--- config.mk ---
export PLATFORM = asap7
export DESIGN_NAME = decode_sequencer
export DESIGN_NICKNAME = d
export VERILOG_FILES = /design/src/rtl/decode_sequencer.sv
export SDC_FILE = /design/constraint.sdc
export NUM_CORES = 1
export LEC_CHECK = 0
export ABC_AREA = 1
export ABC_CLOCK_PERIOD_IN_PS = 173
export BUFFER_PORTS_ARGS = -buffer_cell BUFx2_ASAP7_75t_R
export CORE_MARGIN = 1
export CORE_UTILIZATION = 37
export CORNER = TC
export CTS_BUF_LIST = BUFx16f_ASAP7_75t_R
export DETAILED_ROUTE_END_ITERATION = 16
export HOLD_SLACK_MARGIN = 2.0
export PLACE_DENSITY = 0.76
export SLEW_MARGIN = 15
export SYNTH_ARGS = -nofsm -noshare
export SYNTH_HDL_FRONTEND = slang
export SYNTH_SLANG_ARGS = --single-unit
--- constraint.sdc ---
# times in ps, capacitances in fF
create_clock -name clk -period 173 [get_ports clk]
set_input_delay 17.3 -clock clk [delete_from_list [all_inputs] [get_ports clk]]
set_output_delay 17.3 -clock clk [all_outputs]
set_load 3 [all_outputs]
--- src/rtl/decode_sequencer.sv ---
`default_nettype none
// ============================================================================
// Module   : decode_sequencer
// Purpose  : Control unit that sits after the fetch register. It steps the
//            machine through FETCH / EXEC / JADDR / HALT and decodes every
//            control strobe from the current phase and the fetched opcode.
//            Two-byte jumps take their 12-bit target from {oprnd, prog_byte}
//            once PC points at the second byte.
// Ports    : clk, reset (async, active-high)
//            instr, oprnd     - opcode / operand nibble from fetch register
//            prog_byte        - ROM byte at current PC (jump low byte)
//            c_flag, z_flag   - registered carry / zero flags
//            fetch_en, pc_inc, pc_load, pc_addr - fetch / PC control
//            alu_fn, acc_en, flags_en           - datapath control
//            oprnd_oe, in_en, out_en            - data-bus / I/O strobes
//            phase, halted                      - current state
// Revision : 1.0 - initial release
// ============================================================================
module decode_sequencer #(
  parameter int                 ALU_W    = 3,
  parameter logic [ALU_W-1:0]   FN_PASSB = 3'b000,
  parameter logic [ALU_W-1:0]   FN_ADD   = 3'b011,
  parameter logic [ALU_W-1:0]   FN_SUB   = 3'b001,
  parameter logic [ALU_W-1:0]   FN_NAND  = 3'b100
) (
  input  logic             clk,
  input  logic             reset,
  input  logic [3:0]       instr,
  input  logic [3:0]       oprnd,
  input  logic [7:0]       prog_byte,
  input  logic             c_flag,
  input  logic             z_flag,
  output logic             fetch_en,
  output logic             pc_inc,
  output logic             pc_load,
  output logic [11:0]      pc_addr,
  output logic [ALU_W-1:0] alu_fn,
  output logic             acc_en,
  output logic             flags_en,
  output logic             oprnd_oe,
  output logic             in_en,
  output logic             out_en,
  output logic [1:0]       phase,
  output logic             halted
);

  localparam logic [1:0] ST_FETCH = 2'b00;
  localparam logic [1:0] ST_EXEC  = 2'b01;
  localparam logic [1:0] ST_JADDR = 2'b10;
  localparam logic [1:0] ST_HALT  = 2'b11;

  localparam logic [3:0] OP_NOP   = 4'h0;
  localparam logic [3:0] OP_LIT   = 4'h1;
  localparam logic [3:0] OP_ADDI  = 4'h2;
  localparam logic [3:0] OP_SUBI  = 4'h3;
  localparam logic [3:0] OP_NANDI = 4'h4;
  localparam logic [3:0] OP_CMPI  = 4'h5;
  localparam logic [3:0] OP_IN    = 4'h6;
  localparam logic [3:0] OP_OUT   = 4'h7;
  localparam logic [3:0] OP_JMP   = 4'h8;
  localparam logic [3:0] OP_JC    = 4'h9;
  localparam logic [3:0] OP_JNC   = 4'hA;
  localparam logic [3:0] OP_JZ    = 4'hB;
  localparam logic [3:0] OP_JNZ   = 4'hC;
  localparam logic [3:0] OP_HALT  = 4'hF;

  logic [1:0] r_state;
  logic [1:0] w_next_state;
  logic       w_taken;

  always_ff @(posedge clk or posedge reset) begin
    if (reset) r_state <= ST_FETCH;
    else       r_state <= w_next_state;
  end

  // The fetch register still holds the jump opcode during JADDR, so the
  // condition is evaluated from instr directly; flags are sampled live.
  always_comb begin
    w_taken = 1'b0;
    case (instr)
      OP_JMP:  w_taken = 1'b1;
      OP_JC:   w_taken = c_flag;
      OP_JNC:  w_taken = ~c_flag;
      OP_JZ:   w_taken = z_flag;
      OP_JNZ:  w_taken = ~z_flag;
      default: w_taken = 1'b0;
    endcase
  end

  always_comb begin
    w_next_state = ST_FETCH;
    case (r_state)
      ST_FETCH: w_next_state = ST_EXEC;
      ST_EXEC: begin
        if (instr >= OP_JMP && instr <= OP_JNZ) w_next_state = ST_JADDR;
        else if (instr == OP_HALT)              w_next_state = ST_HALT;
        else                                    w_next_state = ST_FETCH;
      end
      ST_JADDR: w_next_state = ST_FETCH;
      ST_HALT:  w_next_state = ST_HALT;
      default:  w_next_state = ST_FETCH;
    endcase
  end

  // Strobes are decoded combinationally and masked by reset, so asserting
  // reset mid-instruction drops every strobe in the same cycle.
  always_comb begin
    fetch_en = 1'b0;
    pc_inc   = 1'b0;
    pc_load  = 1'b0;
    pc_addr  = 12'h000;
    alu_fn   = FN_PASSB;
    acc_en   = 1'b0;
    flags_en = 1'b0;
    oprnd_oe = 1'b0;
    in_en    = 1'b0;
    out_en   = 1'b0;
    halted   = 1'b0;
    if (!reset) begin
      case (r_state)
        ST_FETCH: begin
          fetch_en = 1'b1;
          pc_inc   = 1'b1;
        end
        ST_EXEC: begin
          case (instr)
            OP_LIT: begin
              oprnd_oe = 1'b1;
              acc_en   = 1'b1;
            end
            OP_ADDI: begin
              oprnd_oe = 1'b1;
              acc_en   = 1'b1;
              flags_en = 1'b1;
              alu_fn   = FN_ADD;
            end
            OP_SUBI: begin
              oprnd_oe = 1'b1;
              acc_en   = 1'b1;
              flags_en = 1'b1;
              alu_fn   = FN_SUB;
            end
            OP_NANDI: begin
              oprnd_oe = 1'b1;
              acc_en   = 1'b1;
              flags_en = 1'b1;
              alu_fn   = FN_NAND;
            end
            OP_CMPI: begin
              oprnd_oe = 1'b1;
              flags_en = 1'b1;
              alu_fn   = FN_SUB;
            end
            OP_IN: begin
              in_en  = 1'b1;
              acc_en = 1'b1;
            end
            OP_OUT:  out_en = 1'b1;
            default: ;
          endcase
        end
        ST_JADDR: begin
          pc_addr = {oprnd, prog_byte};
          // Taken loads the target; not taken steps PC over the address byte.
          pc_load = w_taken;
          pc_inc  = ~w_taken;
        end
        ST_HALT:  halted = 1'b1;
        default: ;
      endcase
    end
  end

  assign phase = r_state;

endmodule
`default_nettype wire

==> results of run 1 <==
==> report_power, final <==
group / internal [mW] / total, mW / switching [mW]
registers: 0.0242 / 0.0368 / 0.0126
logic: 0.145 / 0.270 / 0.125
clock network: 0.119 / 0.138 / 0.0193
==> worst max-delay path by stage <==
stage / startpoint / slack, ps / end / cells after the start
2_1_floorplan: phase[0] / -21 / pc_addr[10] / 4
5_1_grt: phase[0] / -72 / pc_addr[8] / 4
3_3_place_gp: phase[0] / -38 / pc_addr[0] / 4
6_report: phase[0] / -66 / pc_addr[8] / 4
4_1_cts: phase[0] / -65 / alu_fn[1] / 5
3_5_place_dp: phase[0] / -41 / pc_addr[11] / 4
==> placed cells by master, fill, tap and decap left out, drive strengths merged <==
| cell | count |
|---|---|
| BUF | 64 |
| AND2 | 15 |
| INV | 12 |
| NOR2 | 11 |
| NAND2 | 8 |
| AND3 | 4 |
| AND4 | 3 |
| OAI21 | 3 |
| AOI21 | 3 |
| OA21 | 2 |
| DFFASRHQN | 2 |
| TIEHI | 2 |
| AO21 | 1 |
| NAND3 | 1 |
==> synthesized netlist by cell type, drive strengths merged <==
library cell / count / area share (%)
AND2: 15 / 26
INV: 12 / 9.1
NOR2: 10 / 16
NAND2: 8 / 11
AND3: 4 / 4.5
AND4: 3 / 3.9
AOI21: 3 / 4.5
OAI21: 3 / 4.5
BUF: 2 / 5.2
DFFASRHQN: 2 / 9.7
OA21: 2 / 2.6
AO21: 1 / 1.1
NAND3: 1 / 2.0
TIEHI: 1 / 0.56
==> worst max-delay path: stages (launching register included) <==
cell and delay, ps:
DFFASRHQNx1 77, NAND2x2 34, NOR2x2 29, AND2x4 27, BUFx6f 18
==> layer usage <==
| metal | share of wire, % | GRT usage (%) |
|---|---|---|
| M2 | 31 | 13.8 |
| M3 | 52 | 16.9 |
| M4 | 12 | 3.43 |
| M5 | 4.4 | 3.51 |
| M6 | 0 | 0 |
| M7 | 0 | 0 |
==> through the flow <==
step	total power [mW]	utilization, %
floorplan	0.158	-
global placement	0.214	64.9
detailed placement	0.215	64.9
CTS	0.423	81.8
global route	0.457	83.8
finish	0.445	83.8
==> area by class of cell <==
cell class,count,area [sq um]
inverters,12,0.758
fillers,86,3.18
multi-input cells,51,6.42
tie cells,2,0.0875
well taps,32,0.933
clock buffers,3,0.962
flip-flops and latches,2,0.758
repair buffers,61,6.50
==> what timing repair did <==
item / 4_1_cts / 5_1_grt
pin swaps: 18 / 21
hold endpoints to repair: 2 / 0
resized for setup: 64 / 6
hold buffers: 1 / 0
cloned: 1 / 0
endpoints found under the setup margin: 27 / 28
setup buffers: 4 / 2
==> logic make-up after synthesis <==
logic type	count (synthesis)
buffers and inverters	14
other	1
DFF	2
AOI/OAI and AO/OA	9
and+or+nand+nor	41
==> impl_metrics.ini, run 1 <==
[synth]
synth-compound-area-share_pct = 12.6
synth_comb_area_leader = simple AND/OR/NAND/NOR gates
synth-simple-area-share_pct = 62.8
synth_seq_area_share_pct = 9.67
synthAdderAreaFrac_pct = 0
syn_avg_cell_area_sq_um = 0.117
syn_area_sq_um = 7.84
synth_warnings = 1
yosysUniqueCellTypes = 21
synth_cells = 67
synth_seq_cells = 2
synth_xor_xnor_area_share_pct = 0

[sta]
whs_ps = 6.17
fin_crit_sh_pct = 138
rsz0062_at_grt = true
fin_setup_tns_ps = -1521
drv_slew = 0
finalHoldViolCount = 0
setup_viol = 27
finClkSkew_ps = 1.13
max_freq_mhz = 4190
relSlewSlack_pct = 81.3
worst_slew_pin_slew_ps = 59.8
setup_slack_ps = -65.7
fin_crit_ps = 239

[floorplanning]
initial_core_util_pct = 40.0
row_count = 16
die_x_um = 6.60
die_h_um = 6.60
die_area_sq_um = 43.6
ios = 46
core_sq_um = 19.6

[grt]
grt_overflow = 0
first_global_vias = 884
grt_pass1_wl_um = 413
grt_start_max_net_pins = 8
grt_usage_pct = 7.76

[final_layout]
n_antenna_cell = 0
design_area_sq_um = 16.4
drive_gt1_share_pct = 80.9
largest_reg_flops = 2
fin_nets = 153
fin_cells = 163
area_delta_synth_final_pct = 109

[setup_path]
cp.required_ps = 156
critPathMaxFanout = 7
rrSetupSlack_ps = -20
end_kind = output port
crit_arrival_ps = 221
r2r-start = phase[1]
worst-setup-path-type = reg -> out
start_kind = flop
worstReg2RegEnd = phase[1]
rr_worst_depth = 5

[clocking]
clk_latency_ps = 34
htreeDepth = 1
cts_root_buf = BUFx16f
clockBufferDepth = 2
cts_made_buffers = 3
cts_num_sinks = 2
cts_tree = built
cts.reportedPaths.clkPinSlew_ps = 6

[placed_design]
place_area_sq_um = 12.7
dp_worst_setup_slack_ps = -40.6
gp_congestion = 0.488
hpwl_um = 172
dp.cells = 153
port_buffers = 45

[status]
status = finished with violations
violations = negative setup slack

[route]
ant_nets = 0
first_iter_violations = 1
drt-pass1-iter-count = 2
wl_m3_um = 141
wl_m4_um = 32
via_per_inst = 5.09
wirelength_m2_um = 85
vias = 829
drt-total-wl_um = 272
wire_per_inst_um = 1.67
drc = 0

[min_path]
hold_path_class = in -> async

[power_and_ir_drop]
leakage_nw = 21.7
cellPowerDensity_nw_per_um2 = 27100
ir_worst_vdd_mv = 12.5

[run]
max_cap_violations = 0
No activity file was read; power rests on OpenSTA's default activity.
==> run 2, diff against run 1 <==
--- a/config.mk
+++ b/config.mk
@@ -13,8 +13,10 @@
 export CORNER = TC
 export CTS_BUF_LIST = BUFx16f_ASAP7_75t_R
 export DETAILED_ROUTE_END_ITERATION = 16
+export GPL_ROUTABILITY_DRIVEN = 0
 export HOLD_SLACK_MARGIN = 2.0
 export PLACE_DENSITY = 0.76
+export SETUP_SLACK_MARGIN = 2.0
 export SLEW_MARGIN = 15
 export SYNTH_ARGS = -nofsm -noshare
 export SYNTH_HDL_FRONTEND = slang
==> run 2 against run 1 <==
The flow still finishes with violations (negative setup slack). Combinational power down 5%. Clock skew is 0.39 ps lower. Power is 3.6% lower. Sequential share of layout area hardly changed. Final cell count shrank 1.2%. Register-to-register slack improved by 19 ps. Design area is 0.80% lower. Setup slack worse by 2.4 ps. Sequential power about the same. First-iteration DRC count grew to 12 times the previous value. Via count shrank 3.5%. Die area unchanged. Critical path type unchanged.
==> impl_metrics.ini, run 2 (synthesis results as in run 1) <==
[floorplanning]
ios = 46
row_count = 16
die_x_um = 6.60
core_sq_um = 19.6
initial_core_util_pct = 40.0
die_area_sq_um = 43.6
die_h_um = 6.60

[sta]
finClkSkew_ps = 0.743
rsz0062_at_grt = true
drv_slew = 0
fin_crit_sh_pct = 139
max_freq_mhz = 4150
whs_ps = 5.19
setup_viol = 27
relSlewSlack_pct = 80.5
setup_slack_ps = -68.1
fin_crit_ps = 241
finalHoldViolCount = 0
worst_slew_pin_slew_ps = 62.2

[route]
wl_m4_um = 30
first_iter_violations = 12
vias = 800
drt-total-wl_um = 265
wirelength_m2_um = 85
via_per_inst = 4.97
drc = 0
wire_per_inst_um = 1.65
wl_m3_um = 136
ant_nets = 0
drt-pass1-iter-count = 2

[clocking]
cts_tree = built
cts.reportedPaths.clkPinSlew_ps = 6
cts_made_buffers = 3
htreeDepth = 1
clk_latency_ps = 33
cts_root_buf = BUFx16f
cts_num_sinks = 2
clockBufferDepth = 2
hold_buffers = 0

[final_layout]
drive_gt1_share_pct = 80.6
ff_latch_area_sq_um = 0.758
fin_nets = 151
final_cell_mix = 25 x BUFx6f, 19 x BUFx2, 14 x AND2x4, 14 x BUFx3, 7 x NOR2x2
multi_input_area_sq_um = 6.42
layout_commonest_cell = BUFx6f
area_delta_synth_final_pct = 108
post-route-util_pct = 83.1
n_antenna_cell = 0
fillers = 81
largest_reg_flops = 2

[setup_path]
slowest_delay_ps = 79
crit_chain = INVx4 > NAND2x2 > NOR2x2 > AND4x2 > BUFx6f
crit_arrival_ps = 224
cp_slowest_cell = DFFASRHQNx1
worst-path-buf-inv = 2
end_kind = output port
start_kind = flop
critPathMaxFanout = 6
worst-setup-path-type = reg -> out
cp.required_ps = 156
cp_top_family = flip-flops

[grt]
grt_usage_pct = 7.51
grt_pass1_wl_um = 404
grt_overflow = 0
grt_start_max_net_pins = 8
first_global_vias = 851

[power_and_ir_drop]
total_power_mw = 0.429
cellPowerDensity_nw_per_um2 = 26400
leakage_nw = 21.5
ir_worst_vdd_mv = 9.09

[status]
status = finished with violations
violations = negative setup slack

[min_path]
hold_path_class = in -> async

[placed_design]
port_buffers = 45
dp_worst_setup_slack_ps = -41.0
hpwl_um = 178

[run]
max_cap_violations = 0
## run 2: report_power, final
part	internal [mW]	switching, mW	leakage, nW
registers	0.0242	0.0128	0.350
clock network	0.119	0.0175	1.53
logic	0.136	0.120	19.7
total	0.279	0.150	21.5
## run 2: cell type report
cell class,instances,area share [%]
timing repair buffer,59,39.1
sequential,2,4.66
inverter,12,4.66
multi-input combinational,51,39.4
tap,32,5.73
clock buffer,3,5.91
tie,2,0.537
## run 2: worst reg2reg max path: cells and delay by family, from the launching register on
family | cells | stage delay [ps]
and+or+nand+nor | 1 | 11
buffers and inverters | 2 | 52
AOI/OAI and AO/OA | 1 | 22
DFF | 1 | 72
## run 2: stage by stage
step                TNS, ps  cells  instance area, sq um
CTS                   -1507    161                  15.9
global placement       -710    154                  12.9
finish                -1540    161                  16.3
detailed placement     -753    154                  12.9
floorplan              -363     68                  8.08
global route          -1678    161                  16.3
## run 2: worst paths after layout
kind                            depth (start not counted)  slack, ps       end      from
worst max-delay path                                    5        -68    out_en  phase[0]
worst min-delay path                                    3          5  phase[1]     reset
worst max register to register                          4         -1  phase[1]  phase[1]
worst min register to register                          2         91  phase[0]  phase[1]
max in group asynchronous                               3        151  phase[0]     reset
min in group clk                                        4         36  phase[1]  instr[3]
## run 2: per-layer routing
metal / GRT usage [%] / share of wire, %
M7: 0 / 0
M6: 0 / 0
M5: 3.51 / 4.2
M4: 2.84 / 11
M3: 16.4 / 51
M2: 13.6 / 32
## run 2: what timing repair did
| item | in CTS | in global routing |
|---|---|---|
| gates cloned | 1 | 0 |
| pin swaps | 12 | 12 |
| setup buffers | 3 | 1 |
| setup endpoints to repair | 27 | 27 |
| resized for setup | 61 | 9 |
==> run 3, diff against run 2 <==
--- a/config.mk
+++ b/config.mk
@@ -8,14 +8,17 @@
 export ABC_AREA = 1
 export ABC_CLOCK_PERIOD_IN_PS = 173
 export BUFFER_PORTS_ARGS = -buffer_cell BUFx2_ASAP7_75t_R
-export CORE_MARGIN = 1
-export CORE_UTILIZATION = 37
+export CELL_PAD_IN_SITES_DETAIL_PLACEMENT = 1
+export CELL_PAD_IN_SITES_GLOBAL_PLACEMENT = 2
+export CORE_MARGIN = 1.2
+export CORE_UTILIZATION = 20
 export CORNER = TC
 export CTS_BUF_LIST = BUFx16f_ASAP7_75t_R
 export DETAILED_ROUTE_END_ITERATION = 16
 export GPL_ROUTABILITY_DRIVEN = 0
 export HOLD_SLACK_MARGIN = 2.0
-export PLACE_DENSITY = 0.76
+export PLACE_DENSITY_LB_ADDON = 0.1
+export REMOVE_ABC_BUFFERS = 1
 export SETUP_SLACK_MARGIN = 2.0
 export SLEW_MARGIN = 15
 export SYNTH_ARGS = -nofsm -noshare
==> run 3 against run 2 <==
The flow still finishes with violations (negative setup slack). Routed wire length shrank 9.1%. Maximum frequency grew 4.0%. Clock-buffer cell count is the same. Clock power is essentially flat. Sequential cell count is the same. Non-clock buffer count grew 2. Utilization shrank 39 points. Critical endpoint is now alu_fn[1].
==> impl_metrics.ini, run 3 (synthesis results as in run 1) <==
[placed_design]
hpwl_um = 207
dp.cells = 164
dp_worst_setup_slack_ps = -34.7
place_area_sq_um = 12.9
port_buffers = 45

[power_and_ir_drop]
clock_power_share_pct = 30.8
swShare_pct = 33.8
comb_power_share_pct = 62.9
internal_power_mw = 0.294
switchingPower_mw = 0.150
leakage_nw = 20.3
total_power_mw = 0.444
ir_worst_vdd_mv = 8.29
seqPwrFrac_pct = 6.3
cellPowerDensity_nw_per_um2 = 27200

[route]
via_per_inst = 4.54
drc = 0
wirelength_m2_um = 81
wire_per_inst_um = 1.38
first_iter_violations = 1
ant_nets = 0
vias = 795
drt-pass1-iter-count = 2
wl_m4_um = 23
drt-total-wl_um = 241
wl_m3_um = 117

[sta]
drv_slew = 0
finalHoldViolCount = 0
setup_viol = 27
fin_crit_sh_pct = 134
finClkSkew_ps = 0.799
max_freq_mhz = 4310
fin_crit_ps = 232
whs_ps = 3.71
rsz0062_at_grt = true
relSlewSlack_pct = 86.6
fin_setup_tns_ps = -1311
worst_slew_pin_slew_ps = 42.8
setup_slack_ps = -58.8

[final_layout]
design_area_sq_um = 16.3
largest_reg_flops = 2
final_cell_mix = 22 x BUFx3, 20 x BUFx6f, 19 x BUFx2
area_delta_synth_final_pct = 108
layout_commonest_cell = BUFx3
n_antenna_cell = 0
multi_input_area_sq_um = 6.24
drive_gt1_share_pct = 76.3
fin_cells = 175
post-route-util_pct = 44.2
fillers = 263
ff_latch_area_sq_um = 0.758
fin_nets = 153

[clocking]
cts_tree = built
cts_made_buffers = 3
cts.reportedPaths.clkPinSlew_ps = 6
hold_buffers = 0
cts_root_buf = BUFx16f
clk_latency_ps = 34
cts_num_sinks = 2
htreeDepth = 1
clockBufferDepth = 2

[status]
status = finished with violations
violations = negative setup slack

[floorplanning]
die_area_sq_um = 75.0
initial_core_util_pct = 21.3
core_sq_um = 36.9
row_count = 22
die_h_um = 8.66
die_x_um = 8.66
ios = 46

[setup_path]
cp.required_ps = 156
crit_arrival_ps = 215
worst-setup-path-type = reg -> out
end_kind = output port
cp_slowest_cell = DFFASRHQNx1
crit_chain = BUFx3 > INVx4 > NAND2x2 > NOR2x2 > AND4x1 > BUFx3
cp_common_cell = BUFx3
cp_top_family = simple AND/OR/NAND/NOR gates
slowest_delay_ps = 59
worst-path-buf-inv = 3
critPathMaxFanout = 6
start_kind = flop

[min_path]
hold_path_class = in -> async

[grt]
first_global_vias = 827
grt_usage_pct = 4.02
grt_pass1_wl_um = 378
grt_overflow = 0
grt_start_max_net_pins = 14

[run]
max_cap_violations = 0
==> run 3: routing by layer <==
layer / vias to the layer above / global-route usage, % / share of wire [%]
M1: 333 / - / -
M2: 386 / 6.99 / 34
M3: 48 / 7.64 / 49
M4: 28 / 2.86 / 9.5
M5: 0 / 2.31 / 7.5
M6: 0 / 0 / 0
M7: - / 0 / 0
==> run 3: layout make-up <==
| class | instances | area share [%] |
|---|---|---|
| multi-input combinational | 51 | 38.3 |
| timing repair buffer | 61 | 38.2 |
| tap | 44 | 7.87 |
| clock buffer | 3 | 5.90 |
| sequential | 2 | 4.65 |
| inverter | 12 | 4.56 |
| tie | 2 | 0.537 |
==> run 3: path summary, 6_finish.rpt <==
kind,cells past startpoint,end,slack (ps),from
setup / recovery,6,alu_fn[1],-59,phase[0]
hold / removal,3,phase[0],4,reset
setup reg to reg,6,phase[0],-7,phase[1]
hold reg to reg,3,phase[0],95,phase[1]
max in group asynchronous,3,phase[1],152,reset
min in group clk,4,phase[1],33,instr[3]
==> run 3: worst min-delay path: stages <==
cell	delay, ps
BUFx2	19
INVx5	8
BUFx3	17
==> run 3: repair_timing <==
item                                   in CTS  in global routing
setup endpoints to repair                  26                 27
endpoints found under the hold margin       0                  0
cloned                                      0                  1
setup buffers                               1                  6
pin swaps                                   2                  8
resized for setup                          51                 13
==> run 3: power groups by stage <==
stage | Clock (mW) | Sequential [mW] | Combinational [mW]
detailed placement | 0 | 0.0298 | 0.191
finish | 0.137 | 0.0279 | 0.279
CTS | 0.138 | 0.0297 | 0.219
global placement | 0 | 0.0296 | 0.190
floorplan | 0 | 0.0395 | 0.109
global route | 0.140 | 0.0284 | 0.291
